===== config.mk =====
export PLATFORM = asap7
export DESIGN_NAME = fp_round_pack
export DESIGN_NICKNAME = d
export VERILOG_FILES = /design/src/rtl/fp_round_pack.sv
export SDC_FILE = /design/constraint.sdc
export NUM_CORES = 1
export LEC_CHECK = 0
export ABC_AREA = 1
export BUFFER_PORTS_ARGS = -buffer_cell BUFx2_ASAP7_75t_R
export CAP_MARGIN = 10
export CORE_MARGIN = 0.5
export CORE_UTILIZATION = 35
export CORNER = BC
export CTS_CLUSTER_DIAMETER = 50
export CTS_CLUSTER_SIZE = 14
export DETAILED_ROUTE_END_ITERATION = 8
export PLACE_DENSITY_LB_ADDON = 0.15
export SYNTH_ARGS = -nofsm -noshare
export SYNTH_HDL_FRONTEND = slang
export SYNTH_SLANG_ARGS = --single-unit
export TNS_END_PERCENT = 30

===== constraint.sdc =====
# times in ps, capacitances in fF
create_clock -name Clock -period 380 [get_ports Clock]
set_input_delay 38 -clock Clock [delete_from_list [all_inputs] [get_ports Clock]]
set_output_delay 38 -clock Clock [all_outputs]
set_load 3 [all_outputs]

===== src/rtl/fp_round_pack.sv =====
// Rounds a normalized floating-point sum to nearest-even and packs it into {sign, exponent, fraction}.
// Carry shifts, the round step, one renormalization and the pack each take one clock; the result is held until accepted.
module fp_round_pack #(
    parameter int unsigned EXPBITS      = 8,
    parameter int unsigned MANTISSABITS = 23
) (
    input  logic                            Clock,
    input  logic                            Reset,
    input  logic                            InValid,
    output logic                            InReady,
    input  logic                            Sign,
    input  logic [EXPBITS-1:0]              Exp,
    input  logic [MANTISSABITS+1:0]         Mantissa,
    input  logic [2:0]                      GRS,
    output logic                            OutValid,
    input  logic                            OutReady,
    output logic [EXPBITS+MANTISSABITS:0]   Result,
    output logic                            Overflow
);

    localparam int unsigned MW    = MANTISSABITS + 2;
    localparam int unsigned EW    = EXPBITS + 1;
    localparam int unsigned CARRY = MANTISSABITS + 1;
    localparam int unsigned HIDE  = MANTISSABITS;

    localparam logic [EW-1:0] EXP_MAX = {1'b0, {EXPBITS{1'b1}}};

    localparam logic [2:0] IDLE   = 3'd0;
    localparam logic [2:0] CHECK  = 3'd1;
    localparam logic [2:0] ROUND  = 3'd2;
    localparam logic [2:0] RENORM = 3'd3;
    localparam logic [2:0] PACK   = 3'd4;
    localparam logic [2:0] HOLD   = 3'd5;

    logic [2:0]    state;
    logic [2:0]    state_next;
    logic          sgn;
    logic [EW-1:0] exp_q;
    logic [MW-1:0] man;
    logic          g;
    logic          r;
    logic          s;
    logic          grs_zero;
    logic          round_up_c;
    logic [MW-1:0] man_rnd_c;

    // Round-to-nearest-even increment on the current mantissa
    always_comb begin
        round_up_c = g & (r | s | man[0]);
        man_rnd_c  = man + MW'(round_up_c);
    end

    always_comb begin
        state_next = state;
        case (state)
            IDLE:    if (InValid) state_next = CHECK;
            CHECK:   if (!man[CARRY]) state_next = ROUND;
            ROUND:   state_next = man_rnd_c[CARRY] ? RENORM : PACK;
            RENORM:  state_next = PACK;
            PACK:    state_next = HOLD;
            HOLD:    if (OutReady) state_next = IDLE;
            default: state_next = IDLE;
        endcase
    end

    always_ff @(posedge Clock) begin
        if (Reset) begin
            state    <= IDLE;
            InReady  <= 1'b1;
            OutValid <= 1'b0;
        end else begin
            state    <= state_next;
            InReady  <= (state_next == IDLE);
            OutValid <= (state_next == HOLD);
        end
    end

    // Operand datapath; Result/Overflow change only in PACK
    always_ff @(posedge Clock) begin
        if (Reset) begin
            sgn      <= 1'b0;
            exp_q    <= '0;
            man      <= '0;
            g        <= 1'b0;
            r        <= 1'b0;
            s        <= 1'b0;
            grs_zero <= 1'b0;
            Result   <= '0;
            Overflow <= 1'b0;
        end else begin
            case (state)
                IDLE: begin
                    if (InValid) begin
                        sgn      <= Sign;
                        exp_q    <= {1'b0, Exp};
                        man      <= Mantissa;
                        g        <= GRS[2];
                        r        <= GRS[1];
                        s        <= GRS[0];
                        grs_zero <= (GRS == 3'b000);
                    end
                end
                CHECK: begin
                    if (man[CARRY]) begin
                        man   <= man >> 1;
                        g     <= man[0];
                        r     <= g;
                        s     <= r | s;
                        exp_q <= exp_q + EW'(1);
                    end
                end
                ROUND: man <= man_rnd_c;
                RENORM: begin
                    man   <= man >> 1;
                    exp_q <= exp_q + EW'(1);
                end
                PACK: begin
                    if (exp_q >= EXP_MAX) begin
                        Result   <= {sgn, {EXPBITS{1'b1}}, {MANTISSABITS{1'b0}}};
                        Overflow <= 1'b1;
                    end else if (man == '0 && grs_zero) begin
                        Result   <= {sgn, {EXPBITS{1'b0}}, {MANTISSABITS{1'b0}}};
                        Overflow <= 1'b0;
                    end else if (!man[HIDE] && exp_q == '0) begin
                        // Denormal: fraction passes through with a zero exponent
                        Result   <= {sgn, {EXPBITS{1'b0}}, man[MANTISSABITS-1:0]};
                        Overflow <= 1'b0;
                    end else begin
                        Result   <= {sgn, exp_q[EXPBITS-1:0], man[MANTISSABITS-1:0]};
                        Overflow <= 1'b0;
                    end
                end
                default: ;
            endcase
        end
    end

endmodule


Yosys cells after proc, flatten, opt, wreduce, memory -nomap -nowiden --
Cells that the tools add are included. W data, S select, Z words.
Operators by class: multiplexer cells 24, equal/unequal tests 8, bitwise operators 3, add/sub/neg operators 2, reductions and logical operators 16, order comparisons 1
Operators by type and width (count):
- $pmux W25 S4 | 1
- $mux W31 | 3
- $pmux W9 S3 | 1
- $add A25 B1 Y25 | 1
- $logic_not A25 Y1 | 1
- $mux W25 | 1
- $mux W24 | 1
- $mux W9 | 2
- $pmux W3 S6 | 1
- $mux W3 | 4
- $add A9 B1 Y9 const B | 1
- $eq A3 B3 Y1 const B | 3
- $ge A9 B8 Y1 const B | 1
- $logic_not A3 Y1 | 3
- $logic_not A9 Y1 | 1
- $reduce_and A3 Y1 | 3
- $mux W1 | 7
- $eq A3 B2 Y1 const B | 2
- $pmux W1 S2 | 3
- $ne A2 B2 Y1 const B | 2
- $reduce_and A2 Y1 | 2
- $reduce_bool A4 Y1 | 1
- $eq A3 B1 Y1 const B | 1
- $reduce_bool A3 Y1 | 1
- 5 further kinds | 7
Word-level totals: logic and storage cells 67, flip-flop bits (word level) 77, input bits 41, output and inout port bits 35

Logic depth before layout (Yosys ltp) --
Gate-level depths: netlist (run 1).
word-level depth 7, depth in mapped cells 11, gate-level depth less buffers 10

Worst setup path before layout (run 1) --
No wires, ideal clock.
kind reg-to-reg, start point reg man[0], end point reg InReady, arrival 193.3 ps, library setup time 15.0 ps, data required time 365.0 ps, path slack 171.7 ps, path buffers 0, stages on the path, launching flop included 11, clock period less this slack 208.3 ps, cell sequence DFFHQNx1 -> NOR2x2 -> NAND2x1 -> NOR2x1 -> NAND2x1 -> INVx1 -> AOI21x1 -> NOR2x1 -> AOI21x1 -> NAND2x1 -> AOI21x1
On the way: longest elaborated chain between the ends 6
Ends and longest elaborated chain:
- start: declaration | RTL line 39 | logic [MW-1:0] man;
- start signal: assignment | RTL line 96 | man <= Mantissa;
- start signal: assignment | RTL line 105 | man <= man >> 1;
- start signal: assignment | RTL line 112 | ROUND: man <= man_rnd_c;
- $or A1 B1 Y1 | RTL line 49 | round_up_c = g & (r | s | man[0]);
- $and A1 B1 Y1 | RTL line 49
- $add A25 B1 Y25 * | RTL line 50 | man_rnd_c = man + MW'(round_up_c);
- $mux W3 * | RTL line 58 | ROUND: state_next = man_rnd_c[CARRY] ? RENORM : PACK;
- $pmux W3 S6 * | RTL line 55 | case (state)
- $logic_not A3 Y1 * | RTL line 73 | InReady <= (state_next == IDLE);
- end signal: assignment | RTL line 73
- end: declaration | RTL line 10 | output logic InReady,
Every way passes the cells marked *; elsewhere a longest branch is shown, timed or not. A chain may end at the register's enable or synchronous reset.

Worst setup path in the final report (run 1) --
start point reg state[2], end point reg exp_q[3]
On the way: longest elaborated chain between the ends 3, elaborated cells between the ends (all ways) 8, classes of those cells eq/ne: 4; mux: 1; reduce/logical: 3
Ends and longest elaborated chain:
- start: declaration | RTL line 35 | logic [2:0] state;
- start signal: assignment | RTL line 72 | state <= state_next;
- $eq A3 B1 Y1, or another cell as far along | RTL line 91 | case (state)
- $ne A2 B2 Y1 (no line) or $reduce_bool A3 Y1 (tied branches)
- $reduce_and A3 Y1 (no line)
- end signal: assignment | RTL line 95 | exp_q <= {1'b0, Exp};
- end signal: assignment | RTL line 109 | exp_q <= exp_q + EW'(1);
- end signal: assignment | RTL line 115 | exp_q <= exp_q + EW'(1);
- end: declaration | RTL line 38 | logic [EW-1:0] exp_q;
Parallel ways exist; a longest one is shown, timed or not.

==> results of run 1 <==
## placed cells by master, fill, tap and decap left out, drive strengths merged
| master | count |
|---|---|
| OA22 | 1 |
| AO32 | 5 |
| AOI21 | 66 |
| OA21 | 46 |
| DFFHQN | 77 |
| OR3 | 2 |
| NAND3 | 2 |
| AND3 | 13 |
| NOR3 | 4 |
| OR4 | 9 |
| AO21 | 74 |
| AO221 | 2 |
| NOR2 | 59 |
| AOI22 | 4 |
| BUF | 94 |
| NAND2 | 86 |
| AOI211 | 4 |
| INV | 96 |
| AND2 | 14 |
| XOR2 | 6 |
| OAI21 | 34 |
## cell type report
type,instances,area (sq um)
clock inverters,3,0.219
repair buffers,81,5.98
inverters,93,4.20
well taps,106,3.09
clock buffers,13,1.34
flip-flops and latches,77,22.5
fillers,1093,125
multi-input cells,431,43.6
## per-layer routing
| layer | track usage | part of all wire |
|---|---|---|
| M7 | 0 | 0 |
| M6 | 0 | 0 |
| M5 | 0.0244 | 0.028 |
| M4 | 0.0207 | 0.055 |
| M3 | 0.164 | 0.47 |
| M2 | 0.211 | 0.45 |
## flip-flops by register name (all words and copies together) (netlist names)
register / count
s: 1
exp_q: 9
grs_zero: 1
r: 1
Overflow: 1
Result: 32
sgn: 1
g: 1
OutValid: 1
state: 3
man: 25
InReady: 1
## tightest hold or removal path, cell delays in order
cell and delay [ps]:
BUFx2 11, AOI22x1 8, AOI21x1 7
## how the worst min path moves through the flow
| stage | to | slack (ps) |
|---|---|---|
| after global placement | exp_q[4] | 36 |
| after floorplan | exp_q[3] | 35 |
| after global routing | exp_q[6] | 0.4 |
| final | exp_q[5] | 3 |
| after detailed placement | exp_q[4] | 36 |
| after CTS | sgn | 1 |
## power by group
group	internal (W)	switching (W)	total, W
clock	0.0000829	0.000114	0.000197
combinational	0.000399	0.000616	0.00101
sequential	0.000466	0.000100	0.000567
total	0.000948	0.000830	0.00178
## kinds of logic after synthesis
logic type,after synthesis,synth area share
xor gates and xnor gates,6,0.0131
buffers and inverters,129,0.100
DFF,77,0.306
and+or+nand+nor,189,0.238
AOI/OAI and AO/OA,236,0.343
## metrics by stage
stage | cells | utilization | hold slack, ps | setup slack [ps]
3_5_place_dp | 787 | 0.384 | 36.4 | 66.4
2_1_floorplan | 637 | - | 35.1 | 172
6_report | 804 | 0.392 | 3.44 | 56.5
3_3_place_gp | 787 | 0.384 | 36.2 | 74.2
4_1_cts | 803 | 0.392 | 1.00 | 62.7
5_1_grt | 804 | 0.392 | 0.385 | 44.5
==> flow_summary.yaml, run 1 <==
critical_path:
  start_kind: "flop"
  end_kind: "flop"
  arrival_ps: 359
  crit_family: "compound AO/OA/AOI/OAI gates"
  cp_common_cell: "AOI21x1"
  worst-path-buf-inv: 3
  crit_slowest_cell: "DFFHQNx1"
  rr_worst_depth: 9
  reg2reg_to: "exp_q[3]"
  cp_cell_sequence: "INVx5, AO21x2, INVx2, AOI21x1, NOR2x2, AOI21x1, INVx1, AO21x1, AOI21x1"
  r2r_setup_slack_ps: 57
  worst_ep_required_time_ps: 416
  path_class: "reg -> reg"
  cp-startpoint: "state[2]"
  crit_end: "exp_q[3]"
  crit_fanout: 27
  reg2reg_from: "state[2]"
  path_depth: 9
  slowest_delay_ps: 63
hold_path:
  hp-start: "Exp[5]"
  hold_depth: 3
  hp-class: "in -> reg"
clocking:
  clkSinkCount: 77
  cts_tree: "done"
  root_buffer: "BUFx4"
  postCtsSetupBuffers: 0
  cts-htree-levels: 3
  path_clk_slew_ps: 19
  ctsResizeCount: 0
  clockBufferDepth: 2
  clock_latency_ps: 48
  cts_hold_buffers: 0
  cts_buffers: 9
synthesis:
  syn-num-nets: 678
  synth.distinct_cells: 28
  synth_top_area_share: 0.306
  synth.avg_cell_area_sq_um: 0.115
  synth_flop_cell: "DFFHQNx1"
  async_flop_share: 0
  synth_area_leaders: "DFFHQNx1 31%, AOI21x1 10%, NAND2x1 10%, AO21x1 8.6%, NOR2x1 6.4%"
  synth_area_leader_cell: "DFFHQNx1"
  ys_seq_area_frac: 0.306
  yosysMostFrequentCell: "INVx1"
  netlist_area_sq_um: 73.4
  synth_common_cells: "87 x INVx1, 85 x NAND2x1, 77 x DFFHQNx1, 72 x AO21x1, 66 x AOI21x1"
  synth_seq_cells: 77
  ys_warn_count: 1
  postSynthCellCount: 637
run:
  maxCapViolCount: 0
power_and_ir_drop:
  p_per_area_mw_per_mm2: 22000
  vdd_drop_max_mv: 4.13
  p_leak_nw: 46.0
  finalPower_w: 0.00178
floorplanning:
  io_pins: 76
  die_y_um: 15.5
  die-area_sq_um: 240
  start_util: 0.356
  fp-row-count: 53
  die_x_um: 15.5
  core_sq_um: 206
routing:
  wirelength_mm: 1.67
  ant_nets: 0
  drc: 0
  routed-wl-m4_um: 92
  m2Wirelength_um: 746
  drtIter0Drc: 121
  wl_per_cell_um: 2.08
  wl_m3_um: 785
  avgViaCountPerCell: 6.80
  dr.pass1.iters: 3
  vias: 5466
layout:
  final_nets: 734
  drive_above_1_share: 0.255
  antenna-diode-count: 0
  area_growth_pct: 10.2
  final_cell_area_sq_um: 80.9
place:
  place.gp.congestion: 0.591
  placed_cell_area_sq_um: 79.2
  hpwl_mm: 1.25
  portBuffers: 75
timing:
  setup_violations: 0
  timing.setup.tns_ps: 0
  final_max_slew_viol_count: 0
  hold_viol: 0
  period_needed_ps: 323
  max_slew.worst_pin.slew_ps: 138
  slew_headroom: 0.568
  skew_ps: 2.92
  grt_setup_unrepaired: "false"
  fmaxAchievable_mhz: 3090
  post-route-period-util: 0.851
global_route:
  grt_max_degree: 33
  grt_pass1_wl_mm: 2.63
  grt_pass1_vias: 5245
  track_usage: 0.0860
  overflow: 0
run_status:
  status: "finished, final reports clean"
No activity file was read; power rests on OpenSTA's default activity.
==> run 2, diff against run 1 <==
Settings changed: ABC_AREA 1 to default, SETUP_SLACK_MARGIN from default to 20.0.
==> run 2 against run 1 <==
  * Synthesized cell count decreased by 13%
  * Largest power group is now registers
  * Critical path type unchanged
  * First-iteration DRC count decreased by 35%
  * Flip-flop and latch count unchanged
  * Final cell count decreased by 12%
  * Power decreased by 40%
  * Worst hold slack improved by 3.0 ps
  * Design area decreased by 6.6%
  * Sequential share of layout area increased by 2.0 points
  * Clock power increased by 47%
  * Routed wire length decreased by 0.84%
  * Die area decreased by 7.5%
==> flow_summary.yaml, run 2 <==
run_status:
  status: "finished, final reports clean"
clocking:
  cts-htree-levels: 3
  clkSinkCount: 77
  clock_latency_ps: 50
  cts_hold_buffers: 0
  cts_buffers: 9
  cts_tree: "done"
  path_clk_slew_ps: 23
  clockBufferDepth: 2
  root_buffer: "BUFx4"
  postCtsSetupBuffers: 0
  ctsResizeCount: 0
critical_path:
  cp_common_cell: "OR4x1"
  slowest_delay_ps: 62
  cp_cell_sequence: "OR4x1, OR4x1, OR3x2, NAND3x1, OA211x2"
  crit_fanout: 10
  worst_ep_required_time_ps: 422
  crit_slowest_cell: "DFFHQNx1"
  end_kind: "flop"
  path_class: "reg -> reg"
  start_kind: "flop"
  arrival_ps: 308
synthesis:
  synth_flop_cell: "DFFHQNx1"
  ys_warn_count: 1
  yosysMostFrequentCell: "DFFHQNx1"
  postSynthCellCount: 554
  syn-num-nets: 595
  synth_seq_cells: 77
  synth.distinct_cells: 35
  synth_area_leaders: "DFFHQNx1 33%, OA211x2 5.4%, AND2x2 5.3%, INVx1 4.5%, BUFx2 4.3%"
  synth_top_area_share: 0.333
  synth_area_leader_cell: "DFFHQNx1"
  ys_seq_area_frac: 0.333
  synth_common_cells: "77 x DFFHQNx1, 69 x INVx1, 41 x AND2x2, 40 x BUFx2, 31 x OA211x2"
  async_flop_share: 0
  synth.avg_cell_area_sq_um: 0.122
  netlist_area_sq_um: 67.5
timing:
  max_slew.worst_pin.slew_ps: 134
  timing.setup.tns_ps: 0
  skew_ps: 4.08
  setup_violations: 0
  hold_viol: 0
  period_needed_ps: 266
  fmaxAchievable_mhz: 3750
  final_max_slew_viol_count: 0
  post-route-period-util: 0.701
  grt_setup_unrepaired: "false"
  slew_headroom: 0.582
  setup_ws_ps: 114
floorplanning:
  die_y_um: 14.9
  die_x_um: 14.9
  start_util: 0.355
  core_sq_um: 190
  io_pins: 76
  fp-row-count: 51
  die-area_sq_um: 222
place:
  place.gp.congestion: 0.545
  placed_cell_area_sq_um: 72.6
  pre_cts_slack_ps: 115
  hpwl_mm: 1.19
  portBuffers: 75
layout:
  area_growth_pct: 11.9
  final_nets: 639
  largestRegisters: "Result (32), man (25), exp_q (9)"
  final_common_cell: "DFFHQNx1"
  drive_above_1_share: 0.352
  regMostFlops: "Result"
  final_cell_area_sq_um: 75.5
  mostFrequentLayoutCells: "77 x DFFHQNx1, 75 x BUFx2, 69 x INVx1"
  largest_register_ffs: 32
  antenna-diode-count: 0
run:
  maxCapViolCount: 0
hold_path:
  hp-class: "in -> reg"
routing:
  drtIter0Drc: 79
  avgViaCountPerCell: 7.77
  ant_nets: 0
  wirelength_mm: 1.66
  vias: 5475
  drc: 0
  dr.pass1.iters: 4
  wl_per_cell_um: 2.35
global_route:
  grt_pass1_vias: 4953
  grt_max_degree: 36
  grt_pass1_wl_mm: 2.55
  track_usage: 0.0903
  overflow: 0
power_and_ir_drop:
  p_per_area_mw_per_mm2: 14100
  p_leak_nw: 45.3
  vdd_drop_max_mv: 3.09
-- run 2: cells by family after synthesis --
logic type | after synthesis | share of synthesized area
xor gates and xnor gates | 3 | 0.00713
and+or+nand+nor | 183 | 0.254
buffers and inverters | 116 | 0.101
AOI/OAI and AO/OA | 175 | 0.304
DFF | 77 | 0.333
-- run 2: worst paths after layout --
path | from | to | cells past startpoint | slack [ps]
min | Sign | sgn | 2 | 6
max | man[0] | InReady | 5 | 114
max reg2reg | man[0] | InReady | 5 | 114
min reg2reg | s | s | 1 | 41
-- run 2: report_power, final --
group | total (W) | internal, W | leakage (nW) | switching (W)
sequential | 0.000435 | 0.000370 | 12.6 | 0.0000653
combinational | 0.000338 | 0.000161 | 30.5 | 0.000178
clock | 0.000289 | 0.000154 | 2.21 | 0.000135
total | 0.00106 | 0.000685 | 45.3 | 0.000378
-- run 2: layer usage --
layer	GRT usage	routed length (um)
M2	0.227	746
M3	0.168	761
M6	0	0
M4	0.0196	107
M5	0.0264	43
M7	0	0
-- run 2: per-stage QoR --
step	hold WS, ps	cells	utilization	total power (W)
floorplan	39.0	554	-	0.000742
global placement	40.6	689	0.381	0.000784
detailed placement	40.9	689	0.381	0.000785
CTS	4.42	705	0.397	0.00106
global route	3.77	705	0.397	0.00109
finish	6.41	705	0.397	0.00106
-- run 2: cell type report --
class / count / area, sq um
multi-input cells: 361 / 38.2
flip-flops and latches: 77 / 22.5
clock inverters: 4 / 0.875
clock buffers: 12 / 2.03
inverters: 69 / 3.02
fillers: 994 / 115
repair buffers: 80 / 5.96
well taps: 102 / 2.97
-- run 2: worst max-delay path, delay by kind of cell, from the launching register on --
family / cells / cell delay (ps)
compound gates: 1 / 21
flops: 1 / 62
simple gates: 4 / 170
==> run 3, diff against run 2 <==
Settings changed: ABC_AREA from default to 1.
Clock period 380 ps to 255 ps, I/O delays scaled along.
==> run 3 against run 2 <==
  * Design area up 13%
  * Combinational power grew to 4.8 times the previous value
  * Clock skew decreased by 0.50 ps
  * Setup slack worse by 86 ps
  * First-iteration DRC count down 5.1%
  * Clock power rose by 46%
  * Flip-flop and latch count stayed put
  * Fmax increased by 17%
  * Worst hold slack got worse by 3.9 ps
  * Via count grew 4.0%
  * Critical path type unchanged
==> flow_summary.yaml, run 3 (synthesis results as in run 1) <==
run_status:
  status: "finished, final reports clean"
layout:
  largestRegisters: "Result (32), man (25), exp_q (9)"
  regMostFlops: "Result"
  mostFrequentLayoutCells: "100 x BUFx2, 87 x INVx1, 84 x NAND2x1"
  final_common_cell: "BUFx2"
  final_nets: 777
  final_core_util: 0.414
  area_growth_pct: 16.4
  drive_above_1_share: 0.299
  largest_register_ffs: 32
  antenna-diode-count: 0
timing:
  final_max_slew_viol_count: 0
  hold_viol: 0
  period_needed_ps: 227
  timing.setup.tns_ps: 0
  whs_ps: 2.54
  grt_setup_unrepaired: "true"
  slew_headroom: 0.595
  setup_violations: 0
  post-route-period-util: 0.890
  max_slew.worst_pin.slew_ps: 130
  fmaxAchievable_mhz: 4410
  skew_ps: 3.58
floorplanning:
  die-area_sq_um: 240
  core_sq_um: 206
  fp-row-count: 53
  start_util: 0.356
  io_pins: 76
  die_x_um: 15.5
  die_y_um: 15.5
critical_path:
  rr_worst_depth: 8
  reg2reg_to: "man[1]"
  reg2reg_from: "state[2]"
  start_kind: "flop"
  arrival_ps: 268
  worst_ep_required_time_ps: 296
  path_class: "reg -> reg"
  crit_slowest_cell: "DFFHQNx1"
  crit_fanout: 20
  end_kind: "flop"
  r2r_setup_slack_ps: 28
  slowest_delay_ps: 50
  cp_cell_sequence: "INVx5, BUFx3, NOR2x1, NAND2x1, INVx2, AND3x1, AO221x1, OA21x2"
power_and_ir_drop:
  seq_power_share: 0.287
  swShare: 0.441
  power_frac_comb: 0.566
  power_switching_w: 0.00126
  intPower_w: 0.00160
  finalPower_w: 0.00287
  p_per_area_mw_per_mm2: 33600
  vdd_drop_max_mv: 7.53
  clkPwrFrac: 0.147
  p_leak_nw: 50.3
clocking:
  path_clk_slew_ps: 20
  cts_tree: "done"
  root_buffer: "BUFx4"
  clockBufferDepth: 2
  cts-htree-levels: 3
  clkSinkCount: 77
  clock_latency_ps: 49
  cts_buffers: 9
routing:
  wl_per_cell_um: 2.00
  vias: 5693
  wl_m3_um: 809
  drtIter0Drc: 75
  dr.pass1.iters: 4
  ant_nets: 0
  m2Wirelength_um: 732
  drc: 0
  routed-wl-m4_um: 98
  wirelength_mm: 1.69
  avgViaCountPerCell: 6.73
hold_path:
  hold_depth: 3
  hp-class: "in -> reg"
  hp-start: "Mantissa[9]"
  min_to: "man[9]"
run:
  maxCapViolCount: 0
global_route:
  grt_max_degree: 63
  grt_pass1_vias: 5457
  track_usage: 0.0879
  overflow: 0
  grt_pass1_wl_mm: 2.69
place:
  portBuffers: 75
  place.gp.congestion: 0.560
  hpwl_mm: 1.24
## run 3: cell count changes in the layout (fill, tap and decap cells not counted), sizes merged, moves of 20 or more
cell / previous run / this run
OA211: 31 / 0
BUF: 92 / 137
OA21: 26 / 46
AO21: 29 / 74
INV: 71 / 95
AOI21: 13 / 66
NOR2: 17 / 59
OR3: 31 / 2
NAND2: 21 / 86
AND2: 41 / 14
## run 3: final cells by class
| class | count | area, sq um |
|---|---|---|
| Clock buffer | 13 | 2.26 |
| Multi-Input combinational cell | 431 | 43.6 |
| Inverter | 93 | 4.20 |
| Tap cell | 106 | 3.09 |
| Sequential cell | 77 | 22.5 |
| Fill cell | 1113 | 121 |
| Timing Repair Buffer | 124 | 9.56 |
| Clock inverter | 2 | 0.190 |
## run 3: per-stage QoR
step | worst slack [ps] | instances | instance area (sq um)
after floorplan | 46.7 | 637 | 73.4
after global placement | 21.0 | 801 | 80.6
after detailed placement | 21.8 | 801 | 80.6
after CTS | 20.8 | 835 | 84.5
after global routing | 19.5 | 846 | 85.4
final | 28.0 | 846 | 85.4
## run 3: critical path: cells and delay by family, from the launching register on
kind	cells	cell delay, ps
buffers and inverters	3	77
and+or+nand+nor	3	56
DFF	1	50
AOI/OAI and AO/OA	2	33
## run 3: worst max path at each step
stage,startpoint,end,slack (ps),depth (start not counted)
3_3_place_gp,man[0],InReady,21,10
6_report,state[2],man[1],28,8
5_1_grt,state[2],man[14],20,9
4_1_cts,g,InReady,21,10
3_5_place_dp,man[0],InReady,22,10
2_1_floorplan,man[0],InReady,47,10
## run 3: power by group through the flow
| stage | clock network [W] | logic [W] | registers [W] |
|---|---|---|---|
| 3_3_place_gp | 0 | 0.00159 | 0.000846 |
| 5_1_grt | 0.000444 | 0.00170 | 0.000830 |
| 2_1_floorplan | 0 | 0.00143 | 0.000823 |
| 6_report | 0.000422 | 0.00162 | 0.000823 |
| 3_5_place_dp | 0 | 0.00159 | 0.000845 |
| 4_1_cts | 0.000428 | 0.00162 | 0.000822 |
## run 3: repair_timing
action / 4_1_cts / 5_1_grt
hold buffers: 16 / 9
pin swaps: 0 / 1
endpoints found under the hold margin: 11 / 9
setup endpoints to repair: 1 / 3
resized for setup: 0 / 1
gates cloned: 0 / 0
setup buffers: 3 / 2
## run 3: layer usage
layer	share of wire	up-vias	global-route usage
M6	0	0	0
M5	0.028	0	0.0283
M2	0.43	3103	0.215
M7	0	-	0
M3	0.48	250	0.169
M4	0.058	60	0.0158
M1	-	2280	-
